This run uses the IHP SG13G2 PDK with a modified .lib file. The gates' delay, capacitance and power values were changed, so the results differ from those of the original IHP SG13G2. The other PDK files (.lef, .gds, wire RC) are unchanged.

$ cat src/rtl/pdu_run_ctrl.sv
// pdu_run_ctrl: run/step clock-enable controller for the CPU core.
// Turns the board run switch and step button into a cpu_ce strobe.
// Supports multi-cycle stepping and NUM_BP PC breakpoints with sticky
// hit flags. The core is always clocked and qualifies on cpu_ce.

// One input channel: a 2-FF synchroniser followed by a debouncer. The
// debounced level follows the synchronised input only after the two have
// disagreed for DB_CNT consecutive cycles; any agreement restarts the count.
module pdu_run_ctrl_sync_db #(
  parameter int DB_CNT = 100000,
  parameter int DB_W   = 17
) (
  input  logic clk,
  input  logic rst,
  input  logic raw,
  output logic level
);
  logic            s1_q, s1_d;
  logic            s2_q, s2_d;
  logic            db_q, db_d;
  logic [DB_W-1:0] cnt_q, cnt_d;

  // Next synchroniser stages and disagreement counter.
  always_comb begin
    s1_d  = raw;
    s2_d  = s1_q;
    db_d  = db_q;
    cnt_d = '0;
    if (s2_q != db_q) begin
      if (cnt_q == DB_W'(DB_CNT - 1)) db_d = s2_q;
      else                            cnt_d = cnt_q + 1'b1;
    end
  end

  // Register the channel; reset clears everything to a released input.
  always_ff @(posedge clk) begin
    if (!rst) begin
      s1_q  <= 1'b0;
      s2_q  <= 1'b0;
      db_q  <= 1'b0;
      cnt_q <= '0;
    end else begin
      s1_q  <= s1_d;
      s2_q  <= s2_d;
      db_q  <= db_d;
      cnt_q <= cnt_d;
    end
  end

  assign level = db_q;
endmodule

// One breakpoint comparator lane.
module pdu_run_ctrl_bp_cmp #(
  parameter int PC_W = 32
) (
  input  logic            en,
  input  logic [PC_W-1:0] addr,
  input  logic [PC_W-1:0] pc,
  output logic            match
);
  assign match = en && (pc == addr);
endmodule

module pdu_run_ctrl #(
  parameter int PC_W   = 32,
  parameter int NUM_BP = 2,
  parameter int STEP_W = 8,
  parameter int DB_CNT = 100000,
  parameter int DB_W   = 17
) (
  input  logic                   clk,
  input  logic                   rst,
  input  logic                   run,
  input  logic                   step,
  input  logic [STEP_W-1:0]      step_cnt,
  input  logic [NUM_BP-1:0]      bp_en,
  input  logic [NUM_BP*PC_W-1:0] bp_addr,
  input  logic [PC_W-1:0]        pc,
  output logic                   cpu_ce,
  output logic                   halted,
  output logic [NUM_BP-1:0]      bp_hit,
  output logic [31:0]            cycle_cnt
);
  typedef enum logic [1:0] {
    ST_HALT = 2'd0,
    ST_RUN  = 2'd1,
    ST_STEP = 2'd2
  } state_t;

  state_t              state_q, state_d;
  logic                halted_q, halted_d;
  logic                run_armed_q, run_armed_d;
  logic                resume_mask_q, resume_mask_d;
  logic                step_prev_q, step_prev_d;
  logic [NUM_BP-1:0]   bp_hit_q, bp_hit_d;
  logic [STEP_W-1:0]   rem_q, rem_d;
  logic [31:0]         cycle_cnt_q, cycle_cnt_d;

  logic                run_db, step_db, step_pulse, bp_match;
  logic [NUM_BP-1:0]   match;

  // Conditioning for both raw controls: lane 0 = run, lane 1 = step.
  pdu_run_ctrl_sync_db #(.DB_CNT(DB_CNT), .DB_W(DB_W)) u_db [1:0] (
    .clk   (clk),
    .rst   (rst),
    .raw   ({step, run}),
    .level ({step_db, run_db})
  );

  // One comparator per breakpoint; lane i sees bp_addr[i*PC_W +: PC_W].
  pdu_run_ctrl_bp_cmp #(.PC_W(PC_W)) u_cmp [NUM_BP-1:0] (
    .en    (bp_en),
    .addr  (bp_addr),
    .pc    (pc),
    .match (match)
  );

  assign step_pulse = step_db && !step_prev_q;
  // The mask lets a resume execute the instruction it halted on once.
  assign bp_match   = (|match) && !resume_mask_q;
  // Gated by rst so a reset mid-run never leaks an extra enable cycle.
  assign cpu_ce     = rst && (state_q != ST_HALT) && !bp_match;

  // Next-state, breakpoint bookkeeping and step counting.
  always_comb begin
    state_d       = state_q;
    bp_hit_d      = bp_hit_q;
    rem_d         = rem_q;
    step_prev_d   = step_db;
    run_armed_d   = run_db ? run_armed_q : 1'b1;
    resume_mask_d = cpu_ce ? 1'b0 : resume_mask_q;
    cycle_cnt_d   = cycle_cnt_q + {31'd0, cpu_ce};
    case (state_q)
      ST_HALT: begin
        if (run_db && run_armed_q) begin
          state_d  = ST_RUN;
          bp_hit_d = '0;
        end else if (step_pulse) begin
          state_d  = ST_STEP;
          bp_hit_d = '0;
          rem_d    = (step_cnt == '0) ? STEP_W'(1) : step_cnt;
        end
      end
      ST_RUN: begin
        if (bp_match) begin
          state_d       = ST_HALT;
          bp_hit_d      = match;
          run_armed_d   = 1'b0;
          resume_mask_d = 1'b1;
        end else if (!run_db) begin
          state_d = ST_HALT;
        end
      end
      ST_STEP: begin
        // run and further step presses are deliberately ignored here.
        if (bp_match) begin
          state_d       = ST_HALT;
          bp_hit_d      = match;
          resume_mask_d = 1'b1;
        end else begin
          rem_d = rem_q - 1'b1;
          if (rem_q == STEP_W'(1)) state_d = ST_HALT;
        end
      end
      default: state_d = ST_HALT;
    endcase
    halted_d = (state_d == ST_HALT);
  end

  // Controller state registers.
  always_ff @(posedge clk) begin
    if (!rst) begin
      state_q       <= ST_HALT;
      halted_q      <= 1'b1;
      run_armed_q   <= 1'b1;
      resume_mask_q <= 1'b0;
      step_prev_q   <= 1'b0;
      bp_hit_q      <= '0;
      rem_q         <= '0;
      cycle_cnt_q   <= '0;
    end else begin
      state_q       <= state_d;
      halted_q      <= halted_d;
      run_armed_q   <= run_armed_d;
      resume_mask_q <= resume_mask_d;
      step_prev_q   <= step_prev_d;
      bp_hit_q      <= bp_hit_d;
      rem_q         <= rem_d;
      cycle_cnt_q   <= cycle_cnt_d;
    end
  end

  assign halted    = halted_q;
  assign bp_hit    = bp_hit_q;
  assign cycle_cnt = cycle_cnt_q;
endmodule
$ cat config.mk
export PLATFORM = ihp-sg13g2
export DESIGN_NAME = pdu_run_ctrl
export DESIGN_NICKNAME = d
export VERILOG_FILES = /design/src/rtl/pdu_run_ctrl.sv
export SDC_FILE = /design/constraint.sdc
export NUM_CORES = 1
export LEC_CHECK = 0
export ABC_AREA = 1
export BUFFER_PORTS_ARGS = -buffer_cell sg13g2_buf_2
export CORE_MARGIN = 18
export CORE_UTILIZATION = 49
export DETAILED_ROUTE_END_ITERATION = 10
export GPL_ROUTABILITY_DRIVEN = 0
export LIB_FILES = /design/modified/sg13g2_stdcell_typ_1p20V_25C.lib
export PLACE_DENSITY_LB_ADDON = 0.3
export SYNTH_ARGS = -nofsm -noshare
export SYNTH_HDL_FRONTEND = slang
export SYNTH_HIERARCHICAL = 1
export SYNTH_SLANG_ARGS = --single-unit
export TNS_END_PERCENT = 1
$ cat constraint.sdc
create_clock -name clk -period 1.7 [get_ports clk]
set_input_delay 0.255 -clock clk [delete_from_list [all_inputs] [get_ports clk]]
set_output_delay 0.255 -clock clk [all_outputs]
set_load 0.03 [all_outputs]
$ cat ihp-sg13g2_excerpts/config.mk
# From ihp-sg13g2/config.mk (excerpt)
# The design's config.mk overrides what is set with ?=.
export DONT_USE_CELLS += \
sg13g2_lgcp_1 \
sg13g2_sighold \
sg13g2_slgcp_1 \
sg13g2_dfrbp_2
export MIN_ROUTING_LAYER    ?= Metal2
export MAX_ROUTING_LAYER    ?= Metal5
$ cat ihp-sg13g2_excerpts/tech.lef
# From ihp-sg13g2/lef/sg13g2_tech.lef (excerpt)
LAYER Metal2
  TYPE ROUTING ;
  DIRECTION VERTICAL ;
  PITCH 0.48 ;
  WIDTH 0.20 ;
END Metal2
LAYER Metal3
  TYPE ROUTING ;
  DIRECTION HORIZONTAL ;
  PITCH 0.42 ;
  WIDTH 0.20 ;
END Metal3
LAYER Metal4
  TYPE ROUTING ;
  DIRECTION VERTICAL ;
  PITCH 0.48 ;
  WIDTH 0.20 ;
END Metal4
LAYER Metal5
  TYPE ROUTING ;
  DIRECTION HORIZONTAL ;
  PITCH 0.42 ;
  WIDTH 0.20 ;
END Metal5
# From ihp-sg13g2/lef/sg13g2_stdcell.lef (excerpt)
SITE CoreSite
  CLASS CORE ;
  SIZE 0.48 BY 3.78 ;
END CoreSite
$ cat ihp-sg13g2_excerpts/setRC.tcl
# From ihp-sg13g2/setRC.tcl (excerpt)
# Resistance in kohm and capacitance in pF, per um of wire. Final timing uses extracted values instead.
set_layer_rc -layer Metal2 -resistance 2.53519E-03 -capacitance 1.69121E-04
set_layer_rc -layer Metal3 -resistance 1.54329E-03 -capacitance 1.82832E-04
set_layer_rc -layer Metal4 -resistance 6.31424E-04 -capacitance 1.66454E-04
set_layer_rc -layer Metal5 -resistance 6.84051E-04 -capacitance 8.57431E-05
set_wire_rc -signal -resistance 2.07259E-03 -capacitance 1.73072E-04
set_wire_rc -clock -resistance 2.48603E-03 -capacitance 1.44812E-04
$ cat ihp-sg13g2_excerpts/modified/cells.lib
/* modified .lib (not the original values) */
/* An excerpt, not the whole library; the values are the modified ones that the flow read. Cells:
   for some kinds of gate, the type with the most total area after synthesis of the first run. It
   also covers part of the worst setup path after synthesis of the first run. Some of that path's
   arcs have their delay table, with only the index points near the path's slews and loads. The
   other tables are samples, cut to their first index points. Everything else is left out. */
/* /design/modified/sg13g2_stdcell_typ_1p20V_25C.lib (modified) */
library (sg13g2_stdcell_typ_1p20V_25C) {
  delay_model : table_lookup;
  capacitive_load_unit (1,pf);
  leakage_power_unit : "1pW";
  time_unit : "1ns";
  voltage_unit : "1V";
  nom_voltage : 1.2;
  power_lut_template (POWER_7x7ds1) {
    variable_1 : input_transition_time;
    variable_2 : total_output_net_capacitance;
  }
  lu_table_template (TIMING_DELAY_7x7ds1) {
    variable_1 : input_net_transition;
    variable_2 : total_output_net_capacitance;
  }
  power_lut_template (passive_POWER_7x1ds1) {
    variable_1 : input_transition_time;
  }
  cell (sg13g2_a21oi_1) {
    area : 9.072;
    cell_leakage_power : 89.2921;
    pin (Y) {
      direction : "output";
      function : "!((A1*A2)+B1)";
      timing () {
        related_pin : "A1";
        timing_sense : negative_unate;
        timing_type : combinational;
        cell_rise (TIMING_DELAY_7x7ds1) {
          index_1 ("0.0186, 0.0966, 0.174");
          index_2 ("0.001, 0.0234, 0.039");
          values ( \
            "0.045972, 0.175129, 0.263361", \
            "0.0711948, 0.206939, 0.295587", \
            "0.0850019, 0.233683, 0.323459" \
          );
        }
      }
    }
    pin (A1) {
      direction : "input";
      capacitance : 0.00388796;
    }
    pin (A2) {
      direction : "input";
      capacitance : 0.00393384;
    }
    pin (B1) {
      direction : "input";
      capacitance : 0.00371299;
    }
  }
  cell (sg13g2_and2_1) {
    area : 9.072;
    cell_leakage_power : 92.1987;
    pin (X) {
      direction : "output";
      function : "(A*B)";
      timing () {
        related_pin : "A";
        timing_sense : positive_unate;
        timing_type : combinational;
        cell_rise (TIMING_DELAY_7x7ds1) {
          index_1 ("0.0186, 0.0966");
          index_2 ("0.001, 0.0234");
          values ( \
            "0.0623196, 0.126977", \
            "0.092578, 0.15815" \
          );
        }
      }
    }
    pin (A) {
      direction : "input";
      capacitance : 0.00284767;
    }
    pin (B) {
      direction : "input";
      capacitance : 0.00284045;
    }
  }
  cell (sg13g2_buf_1) {
    area : 7.2576;
    cell_leakage_power : 81.6346;
    pin (X) {
      direction : "output";
      function : "A";
      timing () {
        related_pin : "A";
        timing_sense : positive_unate;
        timing_type : combinational;
        cell_rise (TIMING_DELAY_7x7ds1) {
          index_1 ("0.0186, 0.0966");
          index_2 ("0.001, 0.0234, 0.039");
          values ( \
            "0.0407547, 0.0945583, 0.130291", \
            "0.0680389, 0.122367, 0.158157" \
          );
        }
      }
    }
    pin (A) {
      direction : "input";
      capacitance : 0.00255763;
    }
  }
  cell (sg13g2_dfrbpq_1) {
    area : 48.9888;
    cell_leakage_power : 275.679;
    pin (Q) {
      direction : "output";
      function : "IQ";
      timing () {
        related_pin : "CLK";
        timing_sense : non_unate;
        timing_type : rising_edge;
        cell_rise (TIMING_DELAY_7x7ds1) {
          index_1 ("0.0186, 0.0966");
          index_2 ("0.001, 0.0234");
          values ( \
            "0.131302, 0.186107", \
            "0.162862, 0.21815" \
          );
        }
      }
    }
    pin (CLK) {
      direction : "input";
      capacitance : 0.00265889;
      internal_power () {
        rise_power (passive_POWER_7x1ds1) {
          index_1 ("0.0186, 0.0966, 0.174");
          values ( \
            "0.00905838, 0.00874161, 0.00876326" \
          );
        }
      }
    }
    pin (D) {
      direction : "input";
      capacitance : 0.00136284;
    }
    pin (RESET_B) {
      direction : "input";
      capacitance : 0.00488319;
    }
    ff (IQ,IQN) {
      clear : "RESET_B'";
      clocked_on : "CLK";
      next_state : "D";
    }
  }
  cell (sg13g2_inv_1) {
    area : 5.4432;
    cell_leakage_power : 58.593;
    pin (Y) {
      direction : "output";
      function : "!(A)";
      timing () {
        related_pin : "A";
        timing_sense : negative_unate;
        timing_type : combinational;
        cell_rise (TIMING_DELAY_7x7ds1) {
          index_1 ("0.0186, 0.0966");
          index_2 ("0.001, 0.0234");
          values ( \
            "0.0162461, 0.0670686", \
            "0.0314684, 0.100629" \
          );
        }
      }
      internal_power () {
        related_pin : "A";
        rise_power (POWER_7x7ds1) {
          index_1 ("0.0186, 0.0966, 0.174");
          index_2 ("0.001, 0.0234");
          values ( \
            "0.00174613, 0.00224541", \
            "0.00174561, 0.00196748", \
            "0.00195661, 0.00190342" \
          );
        }
      }
    }
    pin (A) {
      direction : "input";
      capacitance : 0.0029248;
    }
  }
  cell (sg13g2_nand2_1) {
    area : 7.2576;
    cell_leakage_power : 73.9335;
    pin (Y) {
      direction : "output";
      function : "!(A*B)";
      timing () {
        related_pin : "A";
        timing_sense : negative_unate;
        timing_type : combinational;
        cell_rise (TIMING_DELAY_7x7ds1) {
          index_1 ("0.0186, 0.0966");
          index_2 ("0.001, 0.0234");
          values ( \
            "0.0243083, 0.0929405", \
            "0.046765, 0.138579" \
          );
        }
      }
    }
    pin (A) {
      direction : "input";
      capacitance : 0.00378057;
    }
    pin (B) {
      direction : "input";
      capacitance : 0.00390134;
    }
  }
  cell (sg13g2_nor2_1) {
    area : 7.2576;
    cell_leakage_power : 48.0956;
    pin (Y) {
      direction : "output";
      function : "!(A+B)";
      timing () {
        related_pin : "B";
        timing_sense : negative_unate;
        timing_type : combinational;
        cell_fall (TIMING_DELAY_7x7ds1) {
          index_1 ("0.0186, 0.0966");
          index_2 ("0.001, 0.0234, 0.039");
          values ( \
            "0.0168928, 0.0567803, 0.0833225", \
            "0.0332613, 0.0922314, 0.121037" \
          );
        }
      }
      internal_power () {
        related_pin : "B";
        rise_power (POWER_7x7ds1) {
          index_1 ("0.0186, 0.0966");
          index_2 ("0.001, 0.0234, 0.039");
          values ( \
            "0.00261938, 0.0031093, 0.00311224", \
            "0.00252156, 0.00281228, 0.00285393" \
          );
        }
      }
    }
    pin (A) {
      direction : "input";
      capacitance : 0.00431777;
    }
    pin (B) {
      direction : "input";
      capacitance : 0.00414507;
    }
  }
  cell (sg13g2_nor2_2) {
    area : 10.8864;
    pin (Y) {
      direction : "output";
      function : "!(A+B)";
      timing () {
        related_pin : "A";
        timing_sense : negative_unate;
        timing_type : combinational;
        cell_rise (TIMING_DELAY_7x7ds1) {
          index_1 ("0.0186, 0.0966, 0.174");
          index_2 ("0.001, 0.0234");
          values ( \
            "0.0303338, 0.0817763", \
            "0.0483006, 0.105411", \
            "0.0574346, 0.123762" \
          );
        }
      }
    }
    pin (A) {
      direction : "input";
      capacitance : 0.00824071;
    }
    pin (B) {
      direction : "input";
      capacitance : 0.00795813;
    }
  }
  cell (sg13g2_o21ai_1) {
    area : 9.072;
    cell_leakage_power : 70.9184;
    pin (Y) {
      direction : "output";
      function : "!((A1+A2)*B1)";
      timing () {
        related_pin : "A1";
        timing_sense : negative_unate;
        timing_type : combinational;
        cell_rise (TIMING_DELAY_7x7ds1) {
          index_1 ("0.0186, 0.0966, 0.174");
          index_2 ("0.001, 0.0234, 0.039");
          values ( \
            "0.062831, 0.210209, 0.311125", \
            "0.0896274, 0.24067, 0.341852", \
            "0.107051, 0.266739, 0.368291" \
          );
        }
      }
    }
    pin (A1) {
      direction : "input";
      capacitance : 0.00404586;
    }
    pin (A2) {
      direction : "input";
      capacitance : 0.00400872;
    }
    pin (B1) {
      direction : "input";
      capacitance : 0.00385156;
    }
  }
  cell (sg13g2_or2_1) {
    area : 9.072;
    cell_leakage_power : 62.0433;
    pin (X) {
      direction : "output";
      function : "(A+B)";
      timing () {
        related_pin : "A";
        timing_sense : positive_unate;
        timing_type : combinational;
        cell_rise (TIMING_DELAY_7x7ds1) {
          index_1 ("0.0186, 0.0966");
          index_2 ("0.001, 0.0234, 0.039");
          values ( \
            "0.0377657, 0.0819685, 0.111069", \
            "0.0626654, 0.107219, 0.136354" \
          );
        }
      }
    }
    pin (A) {
      direction : "input";
      capacitance : 0.00269094;
    }
    pin (B) {
      direction : "input";
      capacitance : 0.00250386;
    }
  }
  cell (sg13g2_or4_1) {
    area : 14.5152;
    pin (X) {
      direction : "output";
      function : "(A+B+C+D)";
      timing () {
        related_pin : "D";
        timing_sense : positive_unate;
        timing_type : combinational;
        cell_fall (TIMING_DELAY_7x7ds1) {
          index_1 ("0.0186, 0.0966");
          index_2 ("0.001, 0.0234");
          values ( \
            "0.0942804, 0.152384", \
            "0.111606, 0.169947" \
          );
        }
      }
    }
    pin (A) {
      direction : "input";
      capacitance : 0.00282076;
    }
    pin (B) {
      direction : "input";
      capacitance : 0.00272189;
    }
    pin (C) {
      direction : "input";
      capacitance : 0.00268619;
    }
    pin (D) {
      direction : "input";
      capacitance : 0.0025967;
    }
  }
  cell (sg13g2_or4_2) {
    area : 16.3296;
    pin (X) {
      direction : "output";
      function : "(A+B+C+D)";
      timing () {
        related_pin : "D";
        timing_sense : positive_unate;
        timing_type : combinational;
        cell_fall (TIMING_DELAY_7x7ds1) {
          index_1 ("0.0186, 0.0966");
          index_2 ("0.001, 0.0468");
          values ( \
            "0.125169, 0.195776", \
            "0.142514, 0.21295" \
          );
        }
      }
    }
    pin (A) {
      direction : "input";
      capacitance : 0.00279903;
    }
    pin (B) {
      direction : "input";
      capacitance : 0.00271969;
    }
    pin (C) {
      direction : "input";
      capacitance : 0.00268522;
    }
    pin (D) {
      direction : "input";
      capacitance : 0.00259209;
    }
  }
  cell (sg13g2_tiehi) {
    area : 7.2576;
    cell_leakage_power : 27.2911;
    pin (L_HI) {
      direction : "output";
      function : "1";
    }
  }
  cell (sg13g2_xnor2_1) {
    area : 14.5152;
    cell_leakage_power : 107.122;
    pin (Y) {
      direction : "output";
      function : "!(A^B)";
      timing () {
        related_pin : "A";
        timing_sense : non_unate;
        timing_type : combinational;
        cell_rise (TIMING_DELAY_7x7ds1) {
          index_1 ("0.0186, 0.0966, 0.174");
          index_2 ("0.001, 0.0234, 0.039");
          values ( \
            "0.0582038, 0.199464, 0.295691", \
            "0.0876734, 0.233884, 0.330501", \
            "0.105981, 0.263613, 0.361064" \
          );
        }
      }
    }
    pin (A) {
      direction : "input";
      capacitance : 0.0075332;
    }
    pin (B) {
      direction : "input";
      capacitance : 0.00681834;
    }
  }
}
The following results are with the modified .lib, not the original.
# After elaboration in Yosys (flattened, before gate mapping)
# Index checks and enable logic that the tools add are counted.
[op_classes]
addsub = 4
n_eq_ne = 14
n_mux = 22
n_bitwise = 3
n_reduce_logical = 24
[ops]
columns = ["cell", "count"]
rows = [
  ["$eq 32x32->1", 2],
  ["$add 17x1->17 const B", 2],
  ["$eq 17x17->1 const B", 2],
  ["$add 32x1->32", 1],
  ["$mux 8", 4],
  ["$mux 2", 9],
  ["$pmux 8 s2", 1],
  ["$eq 8x1->1 const B", 1],
  ["$logic_not 8->1", 1],
  ["$sub 8x1->8 const B", 1],
  ["$logic_and 1x1->1", 7],
  ["$mux 1", 6],
  ["$ne 2x2->1 const B", 3],
  ["$pmux 2 s3", 1],
  ["$reduce_bool 2->1", 3],
  ["$reduce_or 3->1", 2],
  ["$logic_not 2->1", 2],
  ["$pmux 2 s2", 1],
  ["$reduce_and 2->1", 2],
  ["$reduce_and 4->1", 1],
  ["$reduce_or 2->1", 2],
  ["$logic_not 1->1", 3],
  ["$ne 3x3->1 const B", 1],
  ["$not 1->1", 3],
  ["other kinds (5)", 6],
]
[word_totals]
regBits = 88
in_bits = 110
output_inout_bits = 36

# Logic depth before layout (Yosys ltp)
# Gate-level depths: netlist of the first run.
[logic_depth]
ltp_word = 9
ltp_mapped = 22
mapped_depth_nobuf = 22

# By module
# Netlist of the first run, hierarchy kept.
[modules_own_cells]
columns = ["mod", "instances", "cells_each", "area_each_um2", "seq_area_each_um2"]
rows = [
  ["pdu_run_ctrl", 1, 292, 4332.7, 2351.5],
  ["pdu_run_ctrl_sync_db", 2, 110, 1698.3, 979.8],
  ["pdu_run_ctrl_bp_cmp", 2, 143, 1104.8, 0.0],
]

# Least setup slack after synthesis of the first run
# Ideal clock, no wire load.
[synth_timing]
path_type = "input to register"
startpoint = "in pc[4]"
endpoint = "reg cycle_cnt_q[31] (netlist: cycle_cnt[31])"
setup_ns = 0.105
arrival_ns = 1.666
t_required_ns = 1.595
path_slack_ns = -0.071
stages = 19
path_cell_list = "nor2b_1 nor2_1 nand2_1 or2_1 nor2_1 nand2_1 nor3_1 nor2_2 nor2b_2 or4_1 or4_1 or4_2 or3_2 or4_1 or4_1 or4_2 nor2_2 nor2_1 nor3_1"
[synth_between]
elab_chain_len = 7
[synth_rtl]
columns = ["element", "line_no", "text"]
rows = [
  ["start: declaration", "79", "input logic [PC_W-1:0] pc,"],
  ["$eq 32x32->1", "62", "assign match = en && (pc == addr);"],
  ["$logic_and 1x1->1", "62", ""],
  ["via match[0]", "101", "logic [NUM_BP-1:0] match;"],
  ["$reduce_or 2->1", "121", "assign bp_match = (|match) && !resume_mask_q;"],
  ["$logic_and 1x1->1", "121", ""],
  ["$logic_not 1->1", "123", "assign cpu_ce = rst && (state_q != ST_HALT) && !bp_match;"],
  ["$logic_and 1x1->1", "123", ""],
  ["$add 32x1->32", "133", "cycle_cnt_d = cycle_cnt_q + {31'd0, cpu_ce};"],
  ["end signal: assignment", "190", "cycle_cnt_q <= cycle_cnt_d;"],
  ["end: declaration", "98", "logic [31:0] cycle_cnt_q, cycle_cnt_d;"],
]
# The timed path passes the listed nets, and every way through them passes these cells.
# A chain may end at the register's enable or synchronous reset.

# Worst setup path after layout of the first run
[layout_timing]
startpoint = "in pc[12]"
endpoint = "reg cycle_cnt_q[30] (netlist: cycle_cnt[30])"
# The elaborated chain is that of the path after synthesis.

# The excerpt's cells in the synthesized netlist of the first run
[synth_cell_usage]
columns = ["lib_cell", "count", "total_area_um2"]
rows = [
  ["dfrbpq_1", 88, 4311.0],
  ["nor2_1", 216, 1567.6],
  ["inv_1", 145, 789.3],
  ["nand2_1", 52, 377.4],
  ["or2_1", 16, 145.2],
  ["a21oi_1", 15, 136.1],
  ["o21ai_1", 13, 117.9],
  ["or4_1", 8, 116.1],
  ["or4_2", 6, 98.0],
  ["and2_1", 7, 63.5],
  ["buf_1", 6, 43.5],
  ["nor2_2", 4, 43.5],
  ["tiehi", 3, 21.8],
  ["xnor2_1", 1, 14.5],
  ["other types (19)", 218, 2093.4],
  ["total", 798, 9938.9],
]

# Slew, load and delay along the worst setup path after synthesis of the first run
# Ideal clock, no wire load.
[synth_launch]
path_type = "input to register"
port_arrival_ns = 0.2550
[synth_path_arcs]
columns = ["lib_cell", "pins", "edge_in_out", "in_slew_ns", "output_load_pF", "cell_delay_ns"]
rows = [
  ["nor2b_1", "B_N->Y", "rise->rise", 0.0000, 0.0043, 0.0640],
  ["nor2_1", "A->Y", "rise->fall", 0.0416, 0.0037, 0.0307],
  ["nand2_1", "A->Y", "fall->rise", 0.0208, 0.0027, 0.0301],
  ["or2_1", "A->X", "rise->rise", 0.0264, 0.0043, 0.0467],
  ["nor2_1", "A->Y", "rise->fall", 0.0192, 0.0037, 0.0244],
  ["nand2_1", "A->Y", "fall->rise", 0.0175, 0.0042, 0.0338],
  ["nor3_1", "C->Y", "rise->fall", 0.0328, 0.0122, 0.0423],
  ["nor2_2", "A->Y", "fall->rise", 0.0395, 0.0083, 0.0524],
  ["nor2b_2", "A->Y", "rise->fall", 0.0425, 0.0171, 0.0374],
  ["or4_1", "D->X", "fall->fall", 0.0338, 0.0094, 0.1194],
  ["or4_1", "D->X", "fall->fall", 0.0419, 0.0094, 0.1212],
  ["or4_2", "D->X", "fall->fall", 0.0419, 0.0135, 0.1495],
  ["or3_2", "C->X", "fall->fall", 0.0467, 0.0174, 0.1277],
  ["or4_1", "D->X", "fall->fall", 0.0427, 0.0094, 0.1214],
  ["or4_1", "D->X", "fall->fall", 0.0419, 0.0082, 0.1180],
  ["or4_2", "D->X", "fall->fall", 0.0393, 0.0225, 0.1628],
  ["nor2_2", "B->Y", "fall->rise", 0.0570, 0.0085, 0.0510],
  ["nor2_1", "B->Y", "rise->fall", 0.0470, 0.0040, 0.0291],
  ["nor3_1", "C->Y", "fall->rise", 0.0345, 0.0014, 0.0487],
]
[synth_path_end]
arrival_ns = 1.6660
t_required_ns = 1.5950
path_slack_ns = -0.0710

The following results are with the modified .lib, not the original.
==> key figures, run 1 <==
Run status
  • Status: finished with violations
  • Failing checks: max-fanout violations

Clock tree
  • CTS Root Cell: buf_8
  • Total CTS buffers: 17
  • H-tree lvl count: 4
  • Clock Sinks: just under 90
  • Clock insertion delay at the later pin of the skew report: 0.25 ns
  • Clock transition at the registers of the reported paths: 0.02 ns
  • Hold buffers post-CTS: 0
  • CTS Buffer Depth: 2
  • CTS tree: built

Routing
  • Avg Vias per Cell: about 5
  • DR WL Metal4: 349 µm
  • Routed WL per cell: 18.27 µm
  • Drt total wl: roughly 20 mm
  • Routed length on Metal3: 8.002 mm
  • Metal2 WL: 11.64 mm
  • Antenna viol nets, final: 0
  • Vias: roughly 5,400
  • Drt drc: 0
  • Number of DRC markers in iteration 0: 249
  • Top Metal Used: Metal4
  • First-pass DRT Iterations: 4

Setup path
  • Req. time, crit path: ~1.8 ns
  • CP cell instances: buf_2 -> nor2b_1 -> or2_1 -> nor2_2 -> nand2_1 -> nor2_1 -> nand2_2 -> nor3_2 -> nor2_2 -> nor2b_2 -> or4_1 -> or4_1 -> or4_2 -> or3_2 -> or4_1 -> or4_1 -> or4_2 -> nor2b_2 -> nor2_1 -> nor3_1
  • CP Launch Type: input port
  • Worst path slowest cell: or4_2
  • Crit path DAT: 1.81 ns
  • Top fanout value on the critical path: 4
  • Crit end category: register
  • Setup crit start: pc[12]
  • Worst r2r src: state_q[1]
  • Slowest stage delay, CP: 0.19 ns
  • Crit-path most repeated cell: or4_1
  • Crit Path Class: input port to register

Synthesis
  • Yosys warns: 7
  • Syn avg cell area: ~12 µm²
  • Synthesized cell area: 9939 µm²
  • Synth Flop Type: dfrbpq_1
  • Cells after Synth: 798
  • Most frequent cell after synthesis: nor2_1
  • Yosys reg bits: 88
  • Top post-synthesis cells by area: dfrbpq_1 43%, nor2_1 16%, inv_1 7.9%
  • Top cell type by total area after synthesis: dfrbpq_1
  • Most frequent cells after synthesis: 216 x nor2_1, 145 x inv_1, 88 x dfrbpq_1, 79 x nor3_1, 63 x nor2b_1
  • Share of the synthesized area in the top cell type: 43.38%
  • Sequential share of the synthesized area: 43.38%
  • Yosys cell types: 33

STA
  • Hold slack final: 0.1349 ns
  • Pins over their fanout limit: 1
  • Max Slew Vio Count: 0
  • Hold Vio Cnt, Final: 0
  • Unrepaired setup endpoints after global routing: true
  • Worst slew pin tran: 0.2863 ns
  • Crit path time final: 1.669 ns
  • Setup Skew: 0.007303 ns
  • Slew HR: 88.58%
  • Final period utilization: 98.16%
  • Setup-failing EPs final: 0
  • Fmax: 599.3 MHz
  • Final WS setup: roughly 0.031 ns

Hold path
  • Hold path start: run
  • Worst Hold Class: input port to register

Power
  • Leakage power figure: 260.6 nW
  • Total power draw: 5.026 mW
  • VDD IR max: 9.368 mV
  • Total power per unit cell area: 384.8 nW/µm²

Placed design
  • Pre-CTS WS: -0.2135 ns
  • Port-buffer cells: 145
  • Final HPWL DP: 16.55 mm
  • Post-placement cell count: 1,069
  • Placed Area: 12,170 µm²

Die
  • Total core area: 19,870 µm²
  • Die Height: 178.4 µm
  • Row cnt: 37
  • Io pins: 146
  • Tapcell count: 0
  • Die area: 31,830 µm²
  • Initial core utilization: 50.02%
  • Die width: roughly 180 µm

Cells and area
  • P&R area growth vs syn: 31.44%
  • Share of cells above drive strength 1: 20.11%
  • # fillers: 1,072
  • Reg area: about 4300 µm²
  • Area of the multi-input gates: 4701 µm²
  • Nets: 1,198
  • Fin cells: 1,094
  • ANT cells: 0
  • Fin area: between 10,000 and 15,000 µm²

Global routing
  • GRT overflow: 0
  • First-pass GRT wire length: roughly 32 mm
  • Largest net degree at the start of global routing: 17
  • Initial antenna violation count: 0
  • GRT Resource Usage Total: approximately 8.6%
  • Vias in the first global route: between 5,000 and 6,000

Flow run
  • Max-cap violations: 0
power by group:
part           internal, mW  total (mW)  switching [mW]
registers              2.30        2.30         0.00199
clock network          1.67        2.35           0.682
logic                 0.183       0.370           0.187
sequential cells by signal, indices dropped and copies added, names as in the netlist:
| name | count |
|---|---|
| resume_mask_q | 1 |
| u_db/s1_q | 2 |
| cycle_cnt | 32 |
| u_db/cnt_q | 34 |
| state_q | 2 |
| u_db/s2_q | 2 |
| bp_hit | 2 |
| step_prev_q | 1 |
| halted | 1 |
| rem_q | 8 |
| run_armed_q | 1 |
| u_db/level | 2 |
stage by stage:
| stage | setup TNS, ns | util [%] |
|---|---|---|
| after CTS | 0 | 65.22 |
| final | 0 | 65.74 |
| after global routing | -0.2196 | 65.74 |
| after floorplan | -0.2638 | - |
| after detailed placement | -2.355 | 61.23 |
| after global placement | -2.037 | 61.23 |
worst paths after layout:
kind | endpoint | slack, ns | cells past startpoint
max | cycle_cnt[30] | 0.03 | 20
max reg2reg | cycle_cnt[30] | 0.26 | 11
min reg2reg | u_db[0]/s2_q | 0.21 | 1
min | u_db[0]/s1_q | 0.13 | 2
cells by family (layout without fill, tap and decap cells):
logic type | Yosys count | in the layout | share of synthesized area (%)
and+or+nand+nor | 496 | 496 | 42.48
AOI/OAI and AO/OA | 40 | 40 | 3.903
DFF | 88 | 88 | 43.38
xor gates and xnor gates | 1 | 1 | 0.1460
other | 3 | 88 | 0.2191
buffers and inverters | 170 | 381 | 9.876
repair_timing:
action                                  in CTS  in global routing
resized for setup                            0                 23
endpoints found under the hold margin        0                  0
setup buffers                                0                  0
endpoints found under the setup margin       0                 13
worst max-delay path: cells and delay by family:
family,cells,cell delay [ns]
and+or+nand+nor,19,1.49
buffers and inverters,1,0.06
layout make-up:
class,count,area share (%)
clock buffers,17,5.736
clock inverters,8,0.3333
inverters,162,7.042
multi-input cells,537,35.99
flip-flops and latches,88,33.00
tie cells,88,4.889
repair buffers,194,13.01
routing by layer:
| layer | global-route usage, % | vias up |
|---|---|---|
| Metal5 | 0 | - |
| Metal4 | 0.05692 | 0 |
| Metal3 | 13.00 | 62 |
| Metal2 | 22.34 | 2264 |
| Metal1 | - | 3034 |
layout by cell type (no fill, tap or decap), types with 7 or more instances in the layout:
cell type / instances
nor3_1: 77
nor2_2: 11
nand4_1: 7
nor2b_2: 9
buf_1: 47
tiehi: 88
nand2_1: 48
buf_16: 16
or4_1: 8
nor2_1: 209
nor4_1: 7
nor2b_1: 57
dfrbpq_1: 88
buf_2: 144
inv_2: 15
and2_1: 7
inv_1: 153
o21ai_1: 13
nand2b_1: 7
a22oi_1: 11
or2_1: 16
a21oi_1: 15
(Power assumes the default switching activity.)
==> run 2, diff against run 1 <==
--- a/config.mk
+++ b/config.mk
@@ -9,10 +9,12 @@
 export BUFFER_PORTS_ARGS = -buffer_cell sg13g2_buf_2
 export CORE_MARGIN = 18
 export CORE_UTILIZATION = 49
+export CTS_BUF_LIST = sg13g2_buf_8
 export DETAILED_ROUTE_END_ITERATION = 10
 export GPL_ROUTABILITY_DRIVEN = 0
 export LIB_FILES = /design/modified/sg13g2_stdcell_typ_1p20V_25C.lib
 export PLACE_DENSITY_LB_ADDON = 0.3
+export SETUP_SLACK_MARGIN = 0.2
 export SYNTH_ARGS = -nofsm -noshare
 export SYNTH_HDL_FRONTEND = slang
 export SYNTH_HIERARCHICAL = 1
The following results are with the modified .lib, not the original.
==> run 2 against run 1 <==
  * The flow still finishes with violations (max-fanout violations)
  * Sequential power about the same
  * Sequential cell count unchanged
  * Utilization down 1.2 points
  * Register-to-register slack better by 0.02 ns
  * First-iteration DRC count down 10%
  * Total power down 18%
==> key figures, run 2 (synthesized netlist as in run 1, its figures left out) <==
STA
  • Crit path time final: ~1.7 ns
  • Total negative slack: 0 ns
  • Final WS setup: 0.01534 ns
  • Worst slew pin tran: between 0.2 and 0.3 ns
  • Max Slew Vio Count: 0
  • Fmax: between 500 and 600 MHz
  • Setup Skew: about 0.0070 ns
  • Final period utilization: 99.10%
  • Unrepaired setup endpoints after global routing: true
  • Setup-failing EPs final: 0
  • Slew HR: about nine tenths
  • Hold slack final: 0.1975 ns
  • Hold Vio Cnt, Final: 0
  • Pins over their fanout limit: 1

Setup path
  • Setup crit start: pc[20]
  • CP Launch Type: input port
  • Critical Path End: cycle_cnt[30]
  • Crit path depth: 20
  • Top fanout value on the critical path: 4
  • Worst Reg-to-Reg Cells: 11
  • Crit end category: register
  • Crit Path Class: input port to register
  • CP cell instances: buf_2 -> buf_2 -> nor2b_1 -> nor2_1 -> nand2_1 -> or2_1 -> or3_1 -> nor3_2 -> nor2_2 -> nor2b_2 -> or4_1 -> or4_1 -> or4_2 -> or3_2 -> or4_1 -> or4_1 -> or4_2 -> nor2b_2 -> nor2_1 -> nor3_1
  • Slowest stage delay, CP: 0.17 ns
  • Worst r2r src: state_q[1]
  • Terminus of the critical flop-to-flop path: cycle_cnt[30]
  • Worst path slowest cell: or4_2
  • Req. time, crit path: approximately 1.8 ns
  • Cell family with most CP delay: simple AND/OR/NAND/NOR gates
  • Buf+Inv Stages, Crit Path: 2
  • Crit-path most repeated cell: or4_1
  • R2R Setup Slk: 0.28 ns
  • Crit path DAT: 1.76 ns

Global routing
  • GRT overflow: 0
  • Initial antenna violation count: 0
  • Largest net degree at the start of global routing: 17
  • GRT Resource Usage Total: 8.559%
  • First-pass GRT wire length: 31.65 mm
  • Vias in the first global route: 5,333

Clock tree
  • CTS tree: built
  • Hold buffers post-CTS: 0
  • Clock insertion delay at the later pin of the skew report: ~0.19 ns
  • H-tree lvl count: 4
  • Clock Sinks: 88
  • Clock transition at the registers of the reported paths: approximately 0.02 ns
  • CTS Root Cell: buf_8
  • Total CTS buffers: 17
  • CTS Buffer Depth: 2
  • Setup Fix Bufs, Post-CTS: 0

Routing
  • Drt drc: 0
  • Antenna viol nets, final: 0
  • Vias: 5,352
  • Avg Vias per Cell: 4.892
  • Routed WL per cell: 18.24 µm
  • Number of DRC markers in iteration 0: between 200 and 250
  • First-pass DRT Iterations: 4
  • Drt total wl: 19.96 mm

Run status
  • Status: finished with violations
  • Failing checks: max-fanout violations

Flow run
  • Max-cap violations: 0

Cells and area
  • P&R area growth vs syn: 28.99%
  • Commonest cells after routing, fill and taps aside: 200 x nor2_1, 149 x inv_1, 142 x buf_2, 88 x dfrbpq_1, 88 x tiehi
  • Share of cells above drive strength 1: 22.12%
  • Most common cell after layout, fill and taps aside: nor2_1
  • ANT cells: 0
  • Most flops, register: u_db/cnt_q
  • Nets: 1,198
  • Max reg flops: 34

Die
  • Total core area: 19,870 µm²
  • Die area: between 30,000 and 40,000 µm²
  • Tapcell count: 0
  • Die Height: 178.4 µm
  • Die width: 178.4 µm
  • Io pins: 146
  • Initial core utilization: 50.02%
  • Row cnt: 37

Power
  • Total power per unit cell area: 319.8 nW/µm²
  • VDD IR max: 4.704 mV
  • Leakage power figure: 259.2 nW
  • Total power draw: a little over 4 mW

Placed design
  • Final HPWL DP: 16.55 mm
  • Pre-CTS WS: -0.2135 ns
  • Port-buffer cells: 145

Hold path
  • Worst Hold Class: input port to register
run 2: changes by cell type in the layout (fill, tap and decap cells not counted), moves of 4 or more:
| cell | previous run | this run |
|---|---|---|
| inv_2 | 15 | 19 |
| nor2_1 | 209 | 200 |
| buf_8 | 2 | 20 |
| inv_1 | 153 | 149 |
| nand2_2 | 6 | 11 |
| buf_16 | 16 | 0 |
| nor2_2 | 11 | 20 |
| nand2_1 | 48 | 43 |
run 2: worst register-to-register path: cells and delay by family, from the launching register on:
kind	cells	stage delay, ns
flip-flops	1	0.18
AND/OR/NAND/NOR	11	1.14
run 2: worst min-delay path by stage:
stage	start	end	slack, ns	cells past startpoint
final	run	u_db[0]/s1_q	0.20	2
after global routing	step	u_db[1]/s1_q	0.19	2
after CTS	step	u_db[1]/s1_q	0.19	2
after detailed placement	u_db[0]/s1_q	u_db[0]/s2_q	0.21	1
after global placement	u_db[0]/s1_q	u_db[0]/s2_q	0.20	1
after floorplan	u_db[0]/s1_q	u_db[0]/s2_q	0.20	1
run 2: stage by stage:
step	cell area, µm²	utilization, %	std cells
after floorplan	10560	-	883
after global placement	12170	61.23	1069
after detailed placement	12170	61.23	1069
after CTS	12730	64.04	1094
after global routing	12820	64.52	1094
final	12820	64.52	1094
run 2: cell type report:
| class | instances | area [µm²] |
|---|---|---|
| multi-input cells | 537 | 4770 |
| flip-flops and latches | 88 | 4311 |
| inverters | 162 | 927.2 |
| clock inverters | 8 | 43.55 |
| tie cells | 88 | 638.7 |
| fillers | 1112 | 7051 |
| repair buffers | 194 | 1729 |
| clock buffers | 17 | 401.0 |
run 2: power by group:
| part | internal (mW) | switching (mW) |
|---|---|---|
| registers | 2.30 | 0.00197 |
| clock network | 0.878 | 0.541 |
| logic | 0.189 | 0.189 |
| total | 3.37 | 0.733 |
run 2: what timing repair did:
action	in CTS	in global routing
setup endpoints to repair	20	27
gates resized for setup	24	23
pin swaps	2	2
endpoints found under the hold margin	0	0
run 2: per-layer routing:
| layer | wire, µm | GRT usage, % |
|---|---|---|
| Metal2 | 11780 | 22.31 |
| Metal3 | 7956 | 12.95 |
| Metal4 | 222 | 0 |
| Metal5 | 0 | 0 |
==> run 3, diff against run 2 <==
--- a/config.mk
+++ b/config.mk
@@ -13,6 +13,7 @@
 export DETAILED_ROUTE_END_ITERATION = 10
 export GPL_ROUTABILITY_DRIVEN = 0
 export LIB_FILES = /design/modified/sg13g2_stdcell_typ_1p20V_25C.lib
+export MAX_ROUTING_LAYER = Metal4
 export PLACE_DENSITY_LB_ADDON = 0.3
 export SETUP_SLACK_MARGIN = 0.2
 export SYNTH_ARGS = -nofsm -noshare
The following results are with the modified .lib, not the original.
==> run 3 against run 2 <==
  * Non-clock buffer count unchanged
  * Combinational power about the same
  * The flow still finishes with violations (max-fanout violations)
  * Total power about the same
  * Design area unchanged
  * Critical path type unchanged
  * Sequential power about the same
  * Global-route usage up 3.3 points
  * First-iteration DRC count up 4.5%
==> key figures, run 3 (synthesized netlist as in run 1, its figures left out) <==
Global routing
  • GRT Resource Usage Total: 11.86%
  • First-pass GRT wire length: 31.75 mm
  • Largest net degree at the start of global routing: 17
  • Initial antenna violation count: 0
  • GRT overflow: 0
  • Vias in the first global route: 5,356

Die
  • Tapcell count: 0
  • Row cnt: 37
  • Initial core utilization: 50.02%
  • Total core area: 19,870 µm²
  • Die Height: 178.4 µm
  • Die width: 178.4 µm
  • Die area: 31,830 µm²
  • Io pins: 146

Power
  • VDD IR max: 4.714 mV
  • Total power per unit cell area: 319.9 nW/µm²
  • Leakage power figure: 259.2 nW

Routing
  • Avg Vias per Cell: 4.866
  • First-pass DRT Iterations: 5
  • Drt drc: 0
  • Number of DRC markers in iteration 0: about 230
  • Vias: 5,323
  • Routed WL per cell: 18.25 µm
  • Antenna viol nets, final: 0
  • Drt total wl: 19.96 mm

Clock tree
  • Clock transition at the registers of the reported paths: 0.02 ns
  • H-tree lvl count: 4
  • CTS Buffer Depth: 2
  • Total CTS buffers: 17
  • Hold buffers post-CTS: 0
  • Setup Fix Bufs, Post-CTS: 0
  • Clock insertion delay at the later pin of the skew report: 0.19 ns
  • CTS Root Cell: buf_8
  • CTS tree: built
  • Clock Sinks: roughly 90

Placed design
  • Placed Area: around 12,000 µm²
  • Port-buffer cells: 145
  • Final HPWL DP: 16.55 mm
  • Post-placement cell count: 1,069

STA
  • Crit path time final: 1.687 ns
  • Worst slew pin tran: around 0.28 ns
  • Hold slack final: 0.1977 ns
  • Fmax: 592.7 MHz
  • Slew HR: 88.85%
  • Total negative slack: 0 ns
  • Setup-failing EPs final: 0
  • Setup Skew: 0.006731 ns
  • Pins over their fanout limit: 1
  • Hold Vio Cnt, Final: 0
  • Final period utilization: 99.25%
  • Max Slew Vio Count: 0
  • Unrepaired setup endpoints after global routing: true

Hold path
  • Worst Hold Class: input port to register
  • Hold path start: run
  • Hold EP: u_db[0]/s1_q
  • Hold path cells: 2

Setup path
  • Crit-path most repeated cell: or4_1
  • Crit end category: register
  • Terminus of the critical flop-to-flop path: cycle_cnt[31]
  • Crit Path Class: input port to register
  • Slowest stage delay, CP: ~0.17 ns
  • Worst Reg-to-Reg Cells: 11
  • Buf+Inv Stages, Crit Path: 2
  • Crit path DAT: 1.77 ns
  • Worst path slowest cell: or4_2
  • Top fanout value on the critical path: 4
  • CP cell instances: buf_2 -> buf_2 -> nor2b_1 -> nor2_1 -> nand2_1 -> or2_1 -> or3_1 -> nor3_2 -> nor2_2 -> nor2b_2 -> or4_1 -> or4_1 -> or4_2 -> or3_2 -> or4_1 -> or4_1 -> or4_2 -> nor2_2 -> nor2_1 -> nor3_1
  • R2R Setup Slk: 0.28 ns
  • CP Launch Type: input port
  • Worst r2r src: state_q[1]
  • Req. time, crit path: between 1.5 and 2 ns
  • Cell family with most CP delay: simple AND/OR/NAND/NOR gates

Cells and area
  • Fin area: 12,820 µm²
  • Most common cell after layout, fill and taps aside: nor2_1
  • Max reg flops: 34
  • Commonest cells after routing, fill and taps aside: 200 x nor2_1, 149 x inv_1, 142 x buf_2, 88 x dfrbpq_1, 88 x tiehi
  • Fin cells: 1,094
  • P&R area growth vs syn: 28.99%
  • Final core utilization: between 60% and 70%
  • Share of cells above drive strength 1: 22.12%
  • Most flops, register: u_db/cnt_q
  • ANT cells: 0
  • Nets: approximately 1,200

Run status
  • Status: finished with violations
  • Failing checks: max-fanout violations

Flow run
  • Max-cap violations: 0
run 3: worst max path at each step:
stage | start | end | slack (ns) | depth (start not counted)
floorplan | pc[4] | cycle_cnt[31] | -0.07 | 19
global placement | pc[7] | cycle_cnt[31] | -0.19 | 21
detailed placement | pc[7] | cycle_cnt[31] | -0.21 | 21
CTS | pc[18] | cycle_cnt[31] | 0.008 | 20
global route | pc[26] | cycle_cnt[31] | -0.08 | 19
finish | pc[20] | cycle_cnt[31] | 0.01 | 20
run 3: layout make-up:
type | count | area [µm²]
Tie cell | 88 | 638.7
Timing Repair Buffer | 194 | 1729
Fill cell | 1112 | 7051
Inverter | 162 | 927.2
Sequential cell | 88 | 4311
Clock buffer | 17 | 401.0
Multi-Input combinational cell | 537 | 4770
Clock inverter | 8 | 43.55
run 3: power by group:
| part | internal, mW | switching, mW |
|---|---|---|
| registers | 2.30 | 0.00200 |
| logic | 0.189 | 0.190 |
| clock network | 0.878 | 0.542 |
| total | 3.37 | 0.734 |
run 3: metrics by stage:
| stage | worst slack, ns | power [mW] |
|---|---|---|
| finish | 0.01272 | 4.101 |
| global route | -0.08223 | 4.248 |
| CTS | 0.007753 | 4.122 |
| detailed placement | -0.2135 | 2.673 |
| global placement | -0.1918 | 2.668 |
| floorplan | -0.07099 | 2.507 |
run 3: what timing repair did:
item                                   CTS  global route
pin swaps                                2             2
setup endpoints to repair               20            27
endpoints found under the hold margin    0             0
gates resized for setup                 24            23
run 3: metal layers:
layer | GRT usage (%) | wire length (µm)
Metal5 | - | 0
Metal4 | 0 | 291
Metal3 | 12.99 | 7915
Metal2 | 22.26 | 11760
